### src/rtl/con_pkg.sv
// ----------------------------------------------------------------------------
// con_pkg : condition encodings and FSM state type for the CON unit
// Rev 1.0 : initial parametrised release
// ----------------------------------------------------------------------------
`default_nettype none

package con_pkg;

   localparam logic [2:0] COND_ZERO   = 3'b000;
   localparam logic [2:0] COND_NZERO  = 3'b001;
   localparam logic [2:0] COND_POS    = 3'b010;
   localparam logic [2:0] COND_NEG    = 3'b011;
   localparam logic [2:0] COND_ALWAYS = 3'b100;
   localparam logic [2:0] COND_NEVER  = 3'b101;
   localparam logic [2:0] COND_CARRY  = 3'b110;
   localparam logic [2:0] COND_OVF    = 3'b111;

   typedef enum logic [1:0] {
      IDLE = 2'd0,
      EVAL = 2'd1,
      HOLD = 2'd2
   } state_t;

endpackage

`default_nettype wire

### src/rtl/con_ff_unit_if.sv
// ----------------------------------------------------------------------------
// con_ff_unit_if : request/result signals between control unit and CON unit
// Rev 1.0 : initial parametrised release
// ----------------------------------------------------------------------------
`default_nettype none

interface con_ff_unit_if #(
   parameter int DATA_WIDTH = 32,
   parameter int IR_WIDTH   = 32
);
   logic                  con_in;
   logic [IR_WIDTH-1:0]   ir_in;
   logic [DATA_WIDTH-1:0] bus_in;
   logic                  flag_wr;
   logic                  carry_in;
   logic                  ovf_in;
   logic                  con_ack;
   logic                  con_out;
   logic                  con_valid;
   logic                  busy;
   logic                  drop_err;

   modport master (
      output con_in, ir_in, bus_in, flag_wr, carry_in, ovf_in, con_ack,
      input  con_out, con_valid, busy, drop_err
   );

   modport slave (
      input  con_in, ir_in, bus_in, flag_wr, carry_in, ovf_in, con_ack,
      output con_out, con_valid, busy, drop_err
   );
endinterface

`default_nettype wire

### src/rtl/con_eval.sv
// ----------------------------------------------------------------------------
// con_eval : combinational branch-condition evaluator (cond, operand, C, V)
// Rev 1.0 : initial parametrised release
// ----------------------------------------------------------------------------
`default_nettype none

module con_eval
   import con_pkg::*;
#(
   parameter int DATA_WIDTH = 32
) (
   input  logic [2:0]            cond,
   input  logic [DATA_WIDTH-1:0] operand,
   input  logic                  carry,
   input  logic                  ovf,
   output logic                  result
);

   logic w_is_zero;
   logic w_msb;

   assign w_is_zero = (operand == '0);
   assign w_msb     = operand[DATA_WIDTH-1];

   always_comb begin
      result = 1'b0;
      case (cond)
         COND_ZERO:   result = w_is_zero;
         COND_NZERO:  result = ~w_is_zero;
         COND_POS:    result = ~w_msb;
         COND_NEG:    result = w_msb;
         COND_ALWAYS: result = 1'b1;
         COND_NEVER:  result = 1'b0;
         COND_CARRY:  result = carry;
         COND_OVF:    result = ovf;
         default:     result = 1'b0;
      endcase
   end

endmodule

`default_nettype wire

### src/rtl/con_ff_unit.sv
// ----------------------------------------------------------------------------
// con_ff_unit : registered branch-condition unit with valid/ack result return
// Rev 1.0 : initial parametrised release
// ----------------------------------------------------------------------------
`default_nettype none

module con_ff_unit
   import con_pkg::*;
#(
   parameter int DATA_WIDTH = 32,
   parameter int IR_WIDTH   = 32,
   parameter int COND_LSB   = 19
) (
   input  logic          clk,
   input  logic          clear,
   con_ff_unit_if.slave  cu
);

   state_t                r_state;
   state_t                w_state_nxt;
   logic                  w_capture;
   logic                  w_result;

   logic [2:0]            r_cond;
   logic [DATA_WIDTH-1:0] r_operand;
   logic                  r_snap_c;
   logic                  r_snap_v;
   logic                  r_flag_c;
   logic                  r_flag_v;
   logic                  r_con_out;
   logic                  r_drop_err;

   // Evaluation sees only the snapshot, so later bus/IR/flag changes are inert.
   con_eval #(
      .DATA_WIDTH (DATA_WIDTH)
   ) u_eval (
      .cond    (r_cond),
      .operand (r_operand),
      .carry   (r_snap_c),
      .ovf     (r_snap_v),
      .result  (w_result)
   );

   always_comb begin
      w_state_nxt = r_state;
      w_capture   = 1'b0;
      case (r_state)
         IDLE: begin
            if (cu.con_in) begin
               w_capture   = 1'b1;
               w_state_nxt = EVAL;
            end
         end
         EVAL:    w_state_nxt = HOLD;
         HOLD:    if (cu.con_ack) w_state_nxt = IDLE;
         default: w_state_nxt = IDLE;
      endcase
   end

   always_ff @(posedge clk) begin
      if (clear) begin
         r_state    <= IDLE;
         r_cond     <= '0;
         r_operand  <= '0;
         r_snap_c   <= 1'b0;
         r_snap_v   <= 1'b0;
         r_flag_c   <= 1'b0;
         r_flag_v   <= 1'b0;
         r_con_out  <= 1'b0;
         r_drop_err <= 1'b0;
      end else begin
         r_state <= w_state_nxt;
         if (w_capture) begin
            r_cond    <= cu.ir_in[COND_LSB+2:COND_LSB];
            r_operand <= cu.bus_in;
            r_snap_c  <= r_flag_c;
            r_snap_v  <= r_flag_v;
         end
         if (cu.flag_wr) begin
            r_flag_c <= cu.carry_in;
            r_flag_v <= cu.ovf_in;
         end
         if (r_state == EVAL) begin
            r_con_out <= w_result;
         end
         if (cu.con_in && (r_state != IDLE)) begin
            r_drop_err <= 1'b1;
         end
      end
   end

   assign cu.con_out   = r_con_out;
   assign cu.con_valid = (r_state == HOLD);
   assign cu.busy      = (r_state != IDLE);
   assign cu.drop_err  = r_drop_err;

endmodule

`default_nettype wire

### src/flat_wrapper.sv
// flat-port wrapper written by rule: the top's interface ports become plain ports
module con_ff_unit_flat import con_pkg::*;
#(
   parameter int DATA_WIDTH = 32,
   parameter int IR_WIDTH   = 32,
   parameter int COND_LSB   = 19
)
  (clk, clear, cu_con_in, cu_ir_in, cu_bus_in, cu_flag_wr, cu_carry_in, cu_ovf_in, cu_con_ack, cu_con_out, cu_con_valid, cu_busy, cu_drop_err);
  con_ff_unit_if #(.DATA_WIDTH(DATA_WIDTH), .IR_WIDTH(IR_WIDTH)) cu_i ();
  input  logic clk;
  input  logic clear;
  input wire logic [$bits(cu_i.con_in)-1:0] cu_con_in;
  input wire logic [$bits(cu_i.ir_in)-1:0] cu_ir_in;
  input wire logic [$bits(cu_i.bus_in)-1:0] cu_bus_in;
  input wire logic [$bits(cu_i.flag_wr)-1:0] cu_flag_wr;
  input wire logic [$bits(cu_i.carry_in)-1:0] cu_carry_in;
  input wire logic [$bits(cu_i.ovf_in)-1:0] cu_ovf_in;
  input wire logic [$bits(cu_i.con_ack)-1:0] cu_con_ack;
  output wire logic [$bits(cu_i.con_out)-1:0] cu_con_out;
  output wire logic [$bits(cu_i.con_valid)-1:0] cu_con_valid;
  output wire logic [$bits(cu_i.busy)-1:0] cu_busy;
  output wire logic [$bits(cu_i.drop_err)-1:0] cu_drop_err;
  assign cu_i.con_in = cu_con_in;
  assign cu_i.ir_in = cu_ir_in;
  assign cu_i.bus_in = cu_bus_in;
  assign cu_i.flag_wr = cu_flag_wr;
  assign cu_i.carry_in = cu_carry_in;
  assign cu_i.ovf_in = cu_ovf_in;
  assign cu_i.con_ack = cu_con_ack;
  assign cu_con_out = cu_i.con_out;
  assign cu_con_valid = cu_i.con_valid;
  assign cu_busy = cu_i.busy;
  assign cu_drop_err = cu_i.drop_err;
  con_ff_unit #(.DATA_WIDTH(DATA_WIDTH), .IR_WIDTH(IR_WIDTH), .COND_LSB(COND_LSB)) u_core (.clk(clk), .clear(clear), .cu(cu_i));
endmodule
### config.mk
export PLATFORM = asap7
export DESIGN_NAME = con_ff_unit_flat
export DESIGN_NICKNAME = d
export VERILOG_FILES = /design/src/rtl/con_pkg.sv /design/src/rtl/con_ff_unit_if.sv /design/src/rtl/con_eval.sv /design/src/rtl/con_ff_unit.sv /design/src/flat_wrapper.sv
export SDC_FILE = /design/constraint.sdc
export NUM_CORES = 1
export LEC_CHECK = 0
export BUFFER_PORTS_ARGS = -buffer_cell BUFx2_ASAP7_75t_R
export CAP_MARGIN = 20
export CORE_ASPECT_RATIO = 0.6
export CORE_MARGIN = 1
export CORE_UTILIZATION = 53
export CORNER = TC
export DETAILED_ROUTE_END_ITERATION = 10
export PLACE_DENSITY = 0.85
export SLEW_MARGIN = 0
export SYNTH_ARGS = -nofsm -noshare
export SYNTH_HDL_FRONTEND = slang
export SYNTH_SLANG_ARGS = --single-unit
### constraint.sdc
# times in ps, capacitances in fF
create_clock -name clk -period 618 [get_ports clk]
set_clock_uncertainty 15 [all_clocks]
set_input_delay 30.9 -clock clk [delete_from_list [all_inputs] [get_ports clk]]
set_output_delay 30.9 -clock clk [all_outputs]
set_load 2 [all_outputs]
==> impl_metrics.tcl, run 1 <==
set metrics [dict create \
    synth_area_um2 25.1 \
    rsz0062_at_grt "false" \
    ys_types 20 \
    synth.avg_cell_area_um2 0.143 \
    final-max-slew-violation-count 0 \
    drive_gt1_frac 0.578 \
    die_h_um 7.33 \
    synthSimpleGateAreaFrac 0.228 \
    min_period_over_period 0.598 \
    cp_slowest_stage_delay_ps 98 \
    worstPathMaxFanout 50 \
    core_area_um2 45.2 \
    syn_to_final_growth_pct 34.3 \
    crit_family "simple AND/OR/NAND/NOR gates" \
    ctsHoldBuffers 41 \
    yosys_warnings 1 \
    run_status "completed" \
    dr.pass1.iters 4 \
    place_inst 247 \
    synth_fp_nets 246 \
    post-cts-setup-buffer-count 0 \
    dieArea_um2 79.7 \
    die_w_um 10.9 \
    mostFrequentLayoutCells "BUFx2 (110), DFFHQNx1 (43), NAND2x1 (42)" \
    hold_path_depth 3 \
    p_int_uw 132 \
    drc 0 \
    holdPathEnd "u_core.r_operand[4]" \
    portBuffers 45 \
    holdWs_ps 3.96 \
    drtAntennaViolNets 0 \
    reg2reg_slack_ps 249 \
    synth_cells 175 \
    timing.rr.end "u_core.r_operand[8]" \
    ff2ff_path_depth 4 \
    final_common_cell "BUFx2" \
    grt_max_degree 51 \
    finish.utilization 0.746 \
    clk_path_buf_depth 2 \
    arrival_ps 397 \
    m2Wirelength_um 189 \
    ys_seq_elements 43 \
    grt_overflow 0 \
    tightest_slew_ps 222 \
    reg2reg_from "u_core.r_state[1]" \
    finalSetupViolCount 0 \
    cts_sinks 43 \
    cp.required_ps 645 \
    final_nets 347 \
    drt_wl_total_um 479 \
    cts.clk_slew.worst_paths_ps 39 \
    n_antenna_cell 0 \
    place_area_um2 28.5 \
    path_class "reg2reg" \
    dp_hpwl_um 286 \
    clock_latency_ps 55 \
    pwr-share-seq 0.540 \
    wl_per_cell_um 1.52 \
    timing.max_cap.violations 0 \
    fmax_ghz 2.71 \
    rows 19 \
    ios 75 \
    synthAdderAreaFrac 0 \
    vias 1959 \
    cts_max_level 2 \
    min_from "cu_bus_in[4]" \
    crit_buf_inv 1 \
    fin_setup_tns_ps 0 \
    switching_power_uw 46.4 \
    switching_share 0.260 \
    wl_m4_um 39 \
    fin_crit_ps 369 \
    start_util 0.555 \
    cts_tree "done" \
    finalNonFillerCells 315 \
    ctsResizeCount 0 \
    gr-usage-all-layers 0.0758 \
    p_leak_nw 27.0 \
    dr_wl_m3_um 220 \
    p_clk_frac 0.249 \
    synth_comb_area_leader "simple AND/OR/NAND/NOR gates" \
    place.gp.congestion 0.487 \
    stdcell_area_um2 33.7 \
    numCtsBuffers 5 \
    grt_pass1_vias 1855 \
    cp-end-kind "flip-flop" \
    slew_headroom 0.306 \
    synth-seq-area-share 0.500 \
    power.ir.vdd_worst_mv 2.28 \
    synth_xor_xnor_area_share 0 \
    drtIter0Drc 70 \
    crit_path_start_kind "flip-flop" \
    grt_pass1_wl_um 760 \
    synth_compound_area_frac 0.211 \
    p_comb_frac 0.210 \
    cp_cell_sequence "NAND2x2 -> OR2x2 -> BUFx3 -> OA211x2" \
    p_per_area_mw_per_mm2 5290 \
    hold_class "in2reg" \
    critPathSlowestCell "OR2x2" \
    cts_root_buffer "BUFx2" \
    viasPerCell 6.22 \
    hold_viol 0 \
]
final cells by class:
cell class	instances	area [um2]
Sequential cell	43	12.5
Fill cell	225	11.5
Multi-Input combinational cell	108	11.0
Timing Repair Buffer	106	7.74
Tap cell	38	1.11
Clock buffer	7	0.685
Inverter	12	0.525
Clock inverter	1	0.0729
metrics by stage:
step / setup WS (ps) / power (mW)
floorplan: 362 / 0.124
global placement: 262 / 0.130
detailed placement: 262 / 0.131
CTS: 259 / 0.176
global route: 239 / 0.184
finish: 249 / 0.178
Yosys cell counts, drive strengths merged:
master  count  area (um2)
AND4        6       0.627
OR3         3       0.262
BUF        12        1.01
OA211      41        4.78
AOI21       1       0.117
DFFHQN     43        12.5
AND5        4       0.467
NOR2        2       0.175
NAND2      43        3.82
OR2         1      0.0875
OR4         1       0.102
INV        12       0.525
AND2        1      0.0875
OA21        1       0.102
OAI21       1       0.117
AND3        1      0.0875
AO21        2       0.175
power by group through the flow:
| stage | registers (mW) | clock network, mW | logic, mW |
|---|---|---|---|
| after floorplan | 0.0991 | 0 | 0.0250 |
| after global placement | 0.0998 | 0 | 0.0306 |
| after detailed placement | 0.0997 | 0 | 0.0308 |
| after CTS | 0.0963 | 0.0448 | 0.0352 |
| after global routing | 0.0967 | 0.0475 | 0.0395 |
| final | 0.0963 | 0.0445 | 0.0375 |
cells by family after synthesis:
family / after synthesis
buffers and inverters: 24
and+or+nand+nor: 62
DFF: 43
AOI/OAI and AO/OA: 46
worst min-delay path, delay by kind of cell:
kind | cells | cell delay (ps)
buffers and inverters | 2 | 33
AOI/OAI and AO/OA | 1 | 30
registers in the layout, indices dropped and copies added, names as in the netlist:
name,count
u_core.cu.con_out,1
u_core.cu.drop_err,1
u_core.r_cond,3
u_core.r_flag_c,1
u_core.r_flag_v,1
u_core.r_operand,32
u_core.r_snap_c,1
u_core.r_snap_v,1
u_core.r_state,2
worst max path at each step:
| stage | start | to | slack, ps | depth (start not counted) |
|---|---|---|---|---|
| after floorplan | u_core.r_operand[31] | u_core.cu.con_out | 362 | 5 |
| final | u_core.r_state[1] | u_core.r_operand[8] | 249 | 4 |
| after global routing | u_core.r_state[1] | u_core.r_operand[26] | 239 | 5 |
| after CTS | u_core.r_state[1] | u_core.r_operand[12] | 259 | 5 |
| after detailed placement | u_core.r_state[1] | u_core.r_operand[17] | 262 | 4 |
| after global placement | u_core.r_state[1] | u_core.r_operand[6] | 262 | 4 |
routing by layer:
layer	part of all wire	track usage	up-vias
M7	0	0	-
M6	0	0	0
M5	0.063	0.0340	0
M4	0.081	0.0366	32
M3	0.46	0.140	109
M2	0.39	0.164	999
M1	-	-	819
No activity file was read; power rests on OpenSTA's default activity.
==> run 2: changes to the inputs <==
--- a/config.mk
+++ b/config.mk
@@ -9,10 +9,10 @@
 export CAP_MARGIN = 20
 export CORE_ASPECT_RATIO = 0.6
 export CORE_MARGIN = 1
-export CORE_UTILIZATION = 53
+export CORE_UTILIZATION = 50
 export CORNER = TC
 export DETAILED_ROUTE_END_ITERATION = 10
-export PLACE_DENSITY = 0.85
+export PLACE_DENSITY = 0.81
 export SLEW_MARGIN = 0
 export SYNTH_ARGS = -nofsm -noshare
 export SYNTH_HDL_FRONTEND = slang
==> constraint.sdc (replaced) <==
# times in ps, capacitances in fF
create_clock -name clk -period 365 [get_ports clk]
set_clock_uncertainty 15 [all_clocks]
set_input_delay 18.25 -clock clk [delete_from_list [all_inputs] [get_ports clk]]
set_output_delay 18.25 -clock clk [all_outputs]
set_load 2 [all_outputs]
==> run 2 against run 1 <==
Wire length grew 5.6%. Largest power group unchanged. First-iteration DRC count is 13% lower. Power grew 69%. Combinational power increased by 83%. Via count is 7.4% higher. Die area increased by 4.6%. Count of clock-buffer cells in the layout down 2. Sequential share of layout area down 2.1 points.
==> impl_metrics.tcl, run 2 (synthesized netlist as in run 1, its figures left out) <==
set metrics [dict create \
    run_status "completed" \
    place_inst 251 \
    dp_slack_ps 86.3 \
    path_class "reg2reg" \
    p_leak_nw 28.9 \
    place.gp.congestion 0.509 \
    tightest_slew_ps 147 \
    dieArea_um2 83.4 \
    start_util 0.512 \
    fin_setup_tns_ps 0 \
    p_total_uw 301 \
    clock_latency_ps 56 \
    grtUsagem3 0.150 \
    cts_tree "done" \
    hold_path_depth 4 \
    syn_to_final_growth_pct 42.3 \
    dr.pass1.iters 2 \
    dp_hpwl_um 297 \
    final-max-slew-violation-count 0 \
    core_area_um2 49.0 \
    top_regs "u_core.r_operand (32), u_core.r_cond (3), u_core.r_state (2)" \
    worst_slack_ps 75.0 \
    cp_cell_sequence "NAND2x2 -> OR2x2 -> BUFx3 -> NAND2x1 -> OA211x2" \
    p_per_area_mw_per_mm2 8430 \
    portBuffers 45 \
    clk_path_buf_depth 2 \
    stdcell_area_um2 35.7 \
    ff2ff_path_depth 5 \
    critPathSlowestCell "DFFHQNx1" \
    rsz0062_at_grt "false" \
    drtIter0Drc 61 \
    drt_wl_total_um 506 \
    cp-end-kind "flip-flop" \
    drive_gt1_frac 0.614 \
    power.ir.vdd_worst_mv 3.26 \
    top_usage_layer "M2" \
    min_period_over_period 0.794 \
    largest_register "u_core.r_operand" \
    viasPerCell 6.13 \
    drc 0 \
    largest_register_ffs 32 \
    hold_class "in2reg" \
    grt_pass1_wl_um 852 \
    finalNonFillerCells 343 \
    drtAntennaViolNets 0 \
    place_area_um2 28.9 \
    finish.utilization 0.728 \
    cts_root_buffer "BUFx2" \
    arrival_ps 330 \
    ctsResizeCount 0 \
    die_h_um 7.49 \
    crit_family "simple AND/OR/NAND/NOR gates" \
    numCtsBuffers 5 \
    die_w_um 11.1 \
    cp.required_ps 405 \
    n_antenna_cell 0 \
    cts_sinks 43 \
    cp.depth 5 \
    slew_headroom 0.542 \
    timing.max_cap.violations 0 \
    holdWs_ps 4.13 \
    final_nets 373 \
    fmax_ghz 3.45 \
    crit_buf_inv 1 \
    gr-usage-all-layers 0.0785 \
    groute.layer.m2.usage 0.174 \
    worstPathMaxFanout 19 \
    finalSetupViolCount 0 \
    cts.clk_slew.worst_paths_ps 44 \
    grt_pass1_vias 2065 \
    ios 75 \
    mostFrequentLayoutCells "BUFx2 (134), DFFHQNx1 (43), NAND2x1 (42)" \
    final_common_cell "BUFx2" \
    use_m4 0.0370 \
    post-cts-setup-buffer-count 0 \
    rows 20 \
    cts_max_level 2 \
    hold_viol 0 \
    crit_path_start_kind "flip-flop" \
    wl_per_cell_um 1.48 \
    vias 2103 \
    fin_crit_ps 290 \
    grt_overflow 0 \
    grt_max_degree 41 \
    cp_slowest_stage_delay_ps 84 \
    n_fill_cell 237 \
]
-- run 2: per-layer routing --
layer | up-vias | routed length [um]
M4 | 29 | 50
M5 | 0 | 19
M3 | 112 | 234
M6 | 0 | 0
M2 | 1091 | 202
M7 | - | 0
M1 | 871 | -
-- run 2: repair_timing --
item                       CTS  global route
setup endpoints to repair    0             0
hold endpoints to repair    40             1
hold buffers                83             1
-- run 2: report_power, final --
part           switching [mW]  internal [mW]  total (mW)
Clock                  0.0504         0.0190      0.0694
Sequential            0.00929          0.154       0.163
Combinational          0.0271         0.0415      0.0686
Total                  0.0868          0.214       0.301
-- run 2: layout make-up --
cell class                      instances  area, um2  share of cell area
Clock inverter                          3      0.292             0.00817
Clock buffer                            5      0.365              0.0102
Sequential cell                        43       12.5               0.351
Timing Repair Buffer                  132       9.78               0.274
Inverter                               12      0.525              0.0147
Tap cell                               40       1.17              0.0327
Multi-Input combinational cell        108       11.0               0.309
-- run 2: worst min-delay path, stage by stage --
cell and delay (ps):
BUFx2 15, BUFx2 17, BUFx2 17, OA211x2 30
-- run 2: path summary, 6_finish.rpt --
kind,end,slack (ps),from
worst min-delay path,u_core.r_operand[12],4,cu_bus_in[12]
worst max-delay path,u_core.r_operand[29],75,u_core.r_state[1]
worst max register to register,u_core.r_operand[29],75,u_core.r_state[1]
worst min register to register,u_core.r_flag_c,61,u_core.r_flag_c
==> run 3: changes to the inputs <==
--- a/config.mk
+++ b/config.mk
@@ -5,11 +5,12 @@
 export SDC_FILE = /design/constraint.sdc
 export NUM_CORES = 1
 export LEC_CHECK = 0
+export ABC_AREA = 1
 export BUFFER_PORTS_ARGS = -buffer_cell BUFx2_ASAP7_75t_R
 export CAP_MARGIN = 20
 export CORE_ASPECT_RATIO = 0.6
 export CORE_MARGIN = 1
-export CORE_UTILIZATION = 50
+export CORE_UTILIZATION = 51
 export CORNER = TC
 export DETAILED_ROUTE_END_ITERATION = 10
 export PLACE_DENSITY = 0.81
==> constraint.sdc (replaced) <==
# times in ps, capacitances in fF
create_clock -name clk -period 300 [get_ports clk]
set_clock_uncertainty 15 [all_clocks]
set_input_delay 15 -clock clk [delete_from_list [all_inputs] [get_ports clk]]
set_output_delay 15 -clock clk [all_outputs]
set_load 2 [all_outputs]
==> run 3 against run 2 <==
The run now ends with negative hold slack unresolved. Cell area grew 14%. Register-to-register slack lost 38 ps. Critical path depth grew 1. Critical path type unchanged. Critical endpoint is now u_core.r_operand[5]. Largest power group unchanged.
==> impl_metrics.tcl, run 3 <==
set metrics [dict create \
    yosys_warnings 1 \
    netlist_top_cells_count "DFFHQNx1 (43), OA21x2 (40), AOI21x1 (38), NAND2x1 (23), NOR2x1 (12)" \
    tightest_slew_ps 91.1 \
    cts_sinks 43 \
    synth_area_um2 27.7 \
    synth_xor_xnor_area_share 0 \
    holdWs_ps -1.39 \
    run_status "complete, but fails checks" \
    crit_path_start_kind "flip-flop" \
    synth_cells 195 \
    dp_hpwl_um 325 \
    n_fill_cell 226 \
    mostFrequentLayoutCells "BUFx2 (168), DFFHQNx1 (43), OA21x2 (40)" \
    largest_register "u_core.r_operand" \
    min_from "clear" \
    min_period_over_period 0.875 \
    ff2ff_path_depth 6 \
    post-cts-setup-buffer-count 0 \
    crit_family "flip-flops" \
    grt_max_degree 22 \
    synthAdderAreaFrac 0 \
    worstPathMaxFanout 21 \
    ys_types 20 \
    final_nets 429 \
    final-max-slew-violation-count 0 \
    synth_comb_area_leader "compound AO/OA/AOI/OAI gates" \
    core_area_um2 51.0 \
    synthArstFlopShare 0 \
    clk_path_buf_depth 2 \
    drive_gt1_frac 0.623 \
    cts_root_buffer "BUFx2" \
    rows 20 \
    wl_m4_um 35 \
    ctsResizeCount 0 \
    finalSetupViolCount 0 \
    place.gp.congestion 0.487 \
    synth_fp_nets 266 \
    cts.clk_slew.worst_paths_ps 35 \
    viasPerCell 5.78 \
    drc 0 \
    finish.utilization 0.796 \
    grt_overflow 0 \
    power.ir.vdd_worst_mv 4.35 \
    crit_start "u_core.r_state[1]" \
    arrival_ps 293 \
    dr_wl_m3_um 273 \
    numCtsBuffers 5 \
    drt_wl_total_um 556 \
    m2Wirelength_um 217 \
    portBuffers 45 \
    p_total_uw 399 \
    gr-usage-all-layers 0.0778 \
    dr.pass1.iters 2 \
    vias 2300 \
    top_regs "u_core.r_operand (32), u_core.r_cond (3), u_core.r_state (2)" \
    hold_class "in2reg" \
    ys_seq_elements 43 \
    worst_slack_ps 37.4 \
    reg2reg_slack_ps 37 \
    synthDominantCellAreaShare 0.452 \
    p_per_area_mw_per_mm2 9820 \
    cp.depth 6 \
    synthSimpleGateAreaFrac 0.137 \
    wl_per_cell_um 1.40 \
    largest_register_ffs 32 \
    cts_max_level 2 \
    clock_latency_ps 55 \
    violations "negative hold slack" \
    path_class "reg2reg" \
    cp_cell_sequence "AND3x4 -> INVx4 -> BUFx6f -> AOI21x1 -> OA21x2 -> BUFx2" \
    ctsHoldBuffers 102 \
    cp-end-kind "flip-flop" \
    die_w_um 11.5 \
    reg2reg_from "u_core.r_state[1]" \
    timing.rr.end "u_core.r_operand[5]" \
    fmax_ghz 3.81 \
    cp_slowest_stage_delay_ps 74 \
    critPathSlowestCell "DFFHQNx1" \
    synth_top_area_cell "DFFHQNx1" \
    final_common_cell "BUFx2" \
    crit_buf_inv 3 \
    fin_setup_tns_ps 0 \
    hold_viol 1 \
    grt_pass1_vias 2238 \
    p_leak_nw 34.6 \
    cp.required_ps 331 \
    drtIter0Drc 34 \
    drtAntennaViolNets 0 \
    dieArea_um2 88.9 \
    slew_headroom 0.715 \
    dp_slack_ps 60.6 \
    synth-seq-area-share 0.452 \
    rsz0062_at_grt "false" \
    syn_to_final_growth_pct 46.5 \
    ios 75 \
    grt_pass1_wl_um 900 \
    synth.most_common_cell "DFFHQNx1" \
    cts_tree "done" \
    yosys-top-cells-area "DFFHQNx1 (45%), AOI21x1 (16%), OA21x2 (15%), NAND2x1 (7.3%), NOR2x1 (3.8%)" \
    cp-endpoint "u_core.r_operand[5]" \
    synth_flop_cell "DFFHQNx1" \
    fin_crit_ps 263 \
    synth.avg_cell_area_um2 0.142 \
    n_antenna_cell 0 \
    timing.max_cap.violations 0 \
    die_h_um 7.71 \
    synth_compound_area_frac 0.342 \
    start_util 0.544 \
]
run 3: power by group:
part	leakage [nW]	switching, mW	internal [mW]	total, mW
clock	0.784	0.0534	0.0371	0.0904
sequential	9.73	0.0129	0.187	0.200
combinational	24.0	0.0459	0.0628	0.109
run 3: metal layers:
layer / GRT usage / share of wire / vias up
M1: - / - / 978
M2: 0.168 / 0.39 / 1194
M3: 0.156 / 0.49 / 100
M4: 0.0258 / 0.063 / 28
M5: 0.0318 / 0.054 / 0
M6: 0 / 0 / 0
M7: 0 / 0 / -
run 3: how the worst min path moves through the flow:
stage	slack, ps	depth (start not counted)	endpoint
after floorplan	3	1	u_core.r_state[0]
after global placement	24	2	u_core.r_state[0]
after detailed placement	24	2	u_core.r_state[0]
after CTS	-35	2	u_core.r_operand[4]
after global routing	2	3	u_core.cu.con_out
final	-1	3	u_core.cu.con_out
run 3: cell families (layout without fill, tap and decap cells):
kind of cell | count (synthesis) | count (layout)
compound gates | 87 | 87
buf+inv | 23 | 186
flops | 43 | 43
simple gates | 42 | 42
run 3: metrics by stage:
stage               hold WS [ps]  instance area [um2]  instances
CTS                        -35.0                 39.5        382
global placement            24.1                 31.3        273
floorplan                   2.56                 27.7        195
global route                1.95                 40.6        398
detailed placement          24.3                 31.3        273
finish                     -1.39                 40.6        398
run 3: worst register-to-register path: stages (launching register included):
cell      delay (ps)
DFFHQNx1          74
AND3x4            42
INVx4             24
BUFx6f            35
AOI21x1           23
OA21x2            25
BUFx2             17
run 3: cell type report:
class                           count  area, um2  share of cell area
Multi-Input combinational cell    129       13.3               0.327
Tap cell                           40       1.17              0.0287
Inverter                           12      0.569              0.0140
Timing Repair Buffer              167       12.4               0.305
Sequential cell                    43       12.5               0.309
Clock buffer                        7      0.685              0.0169
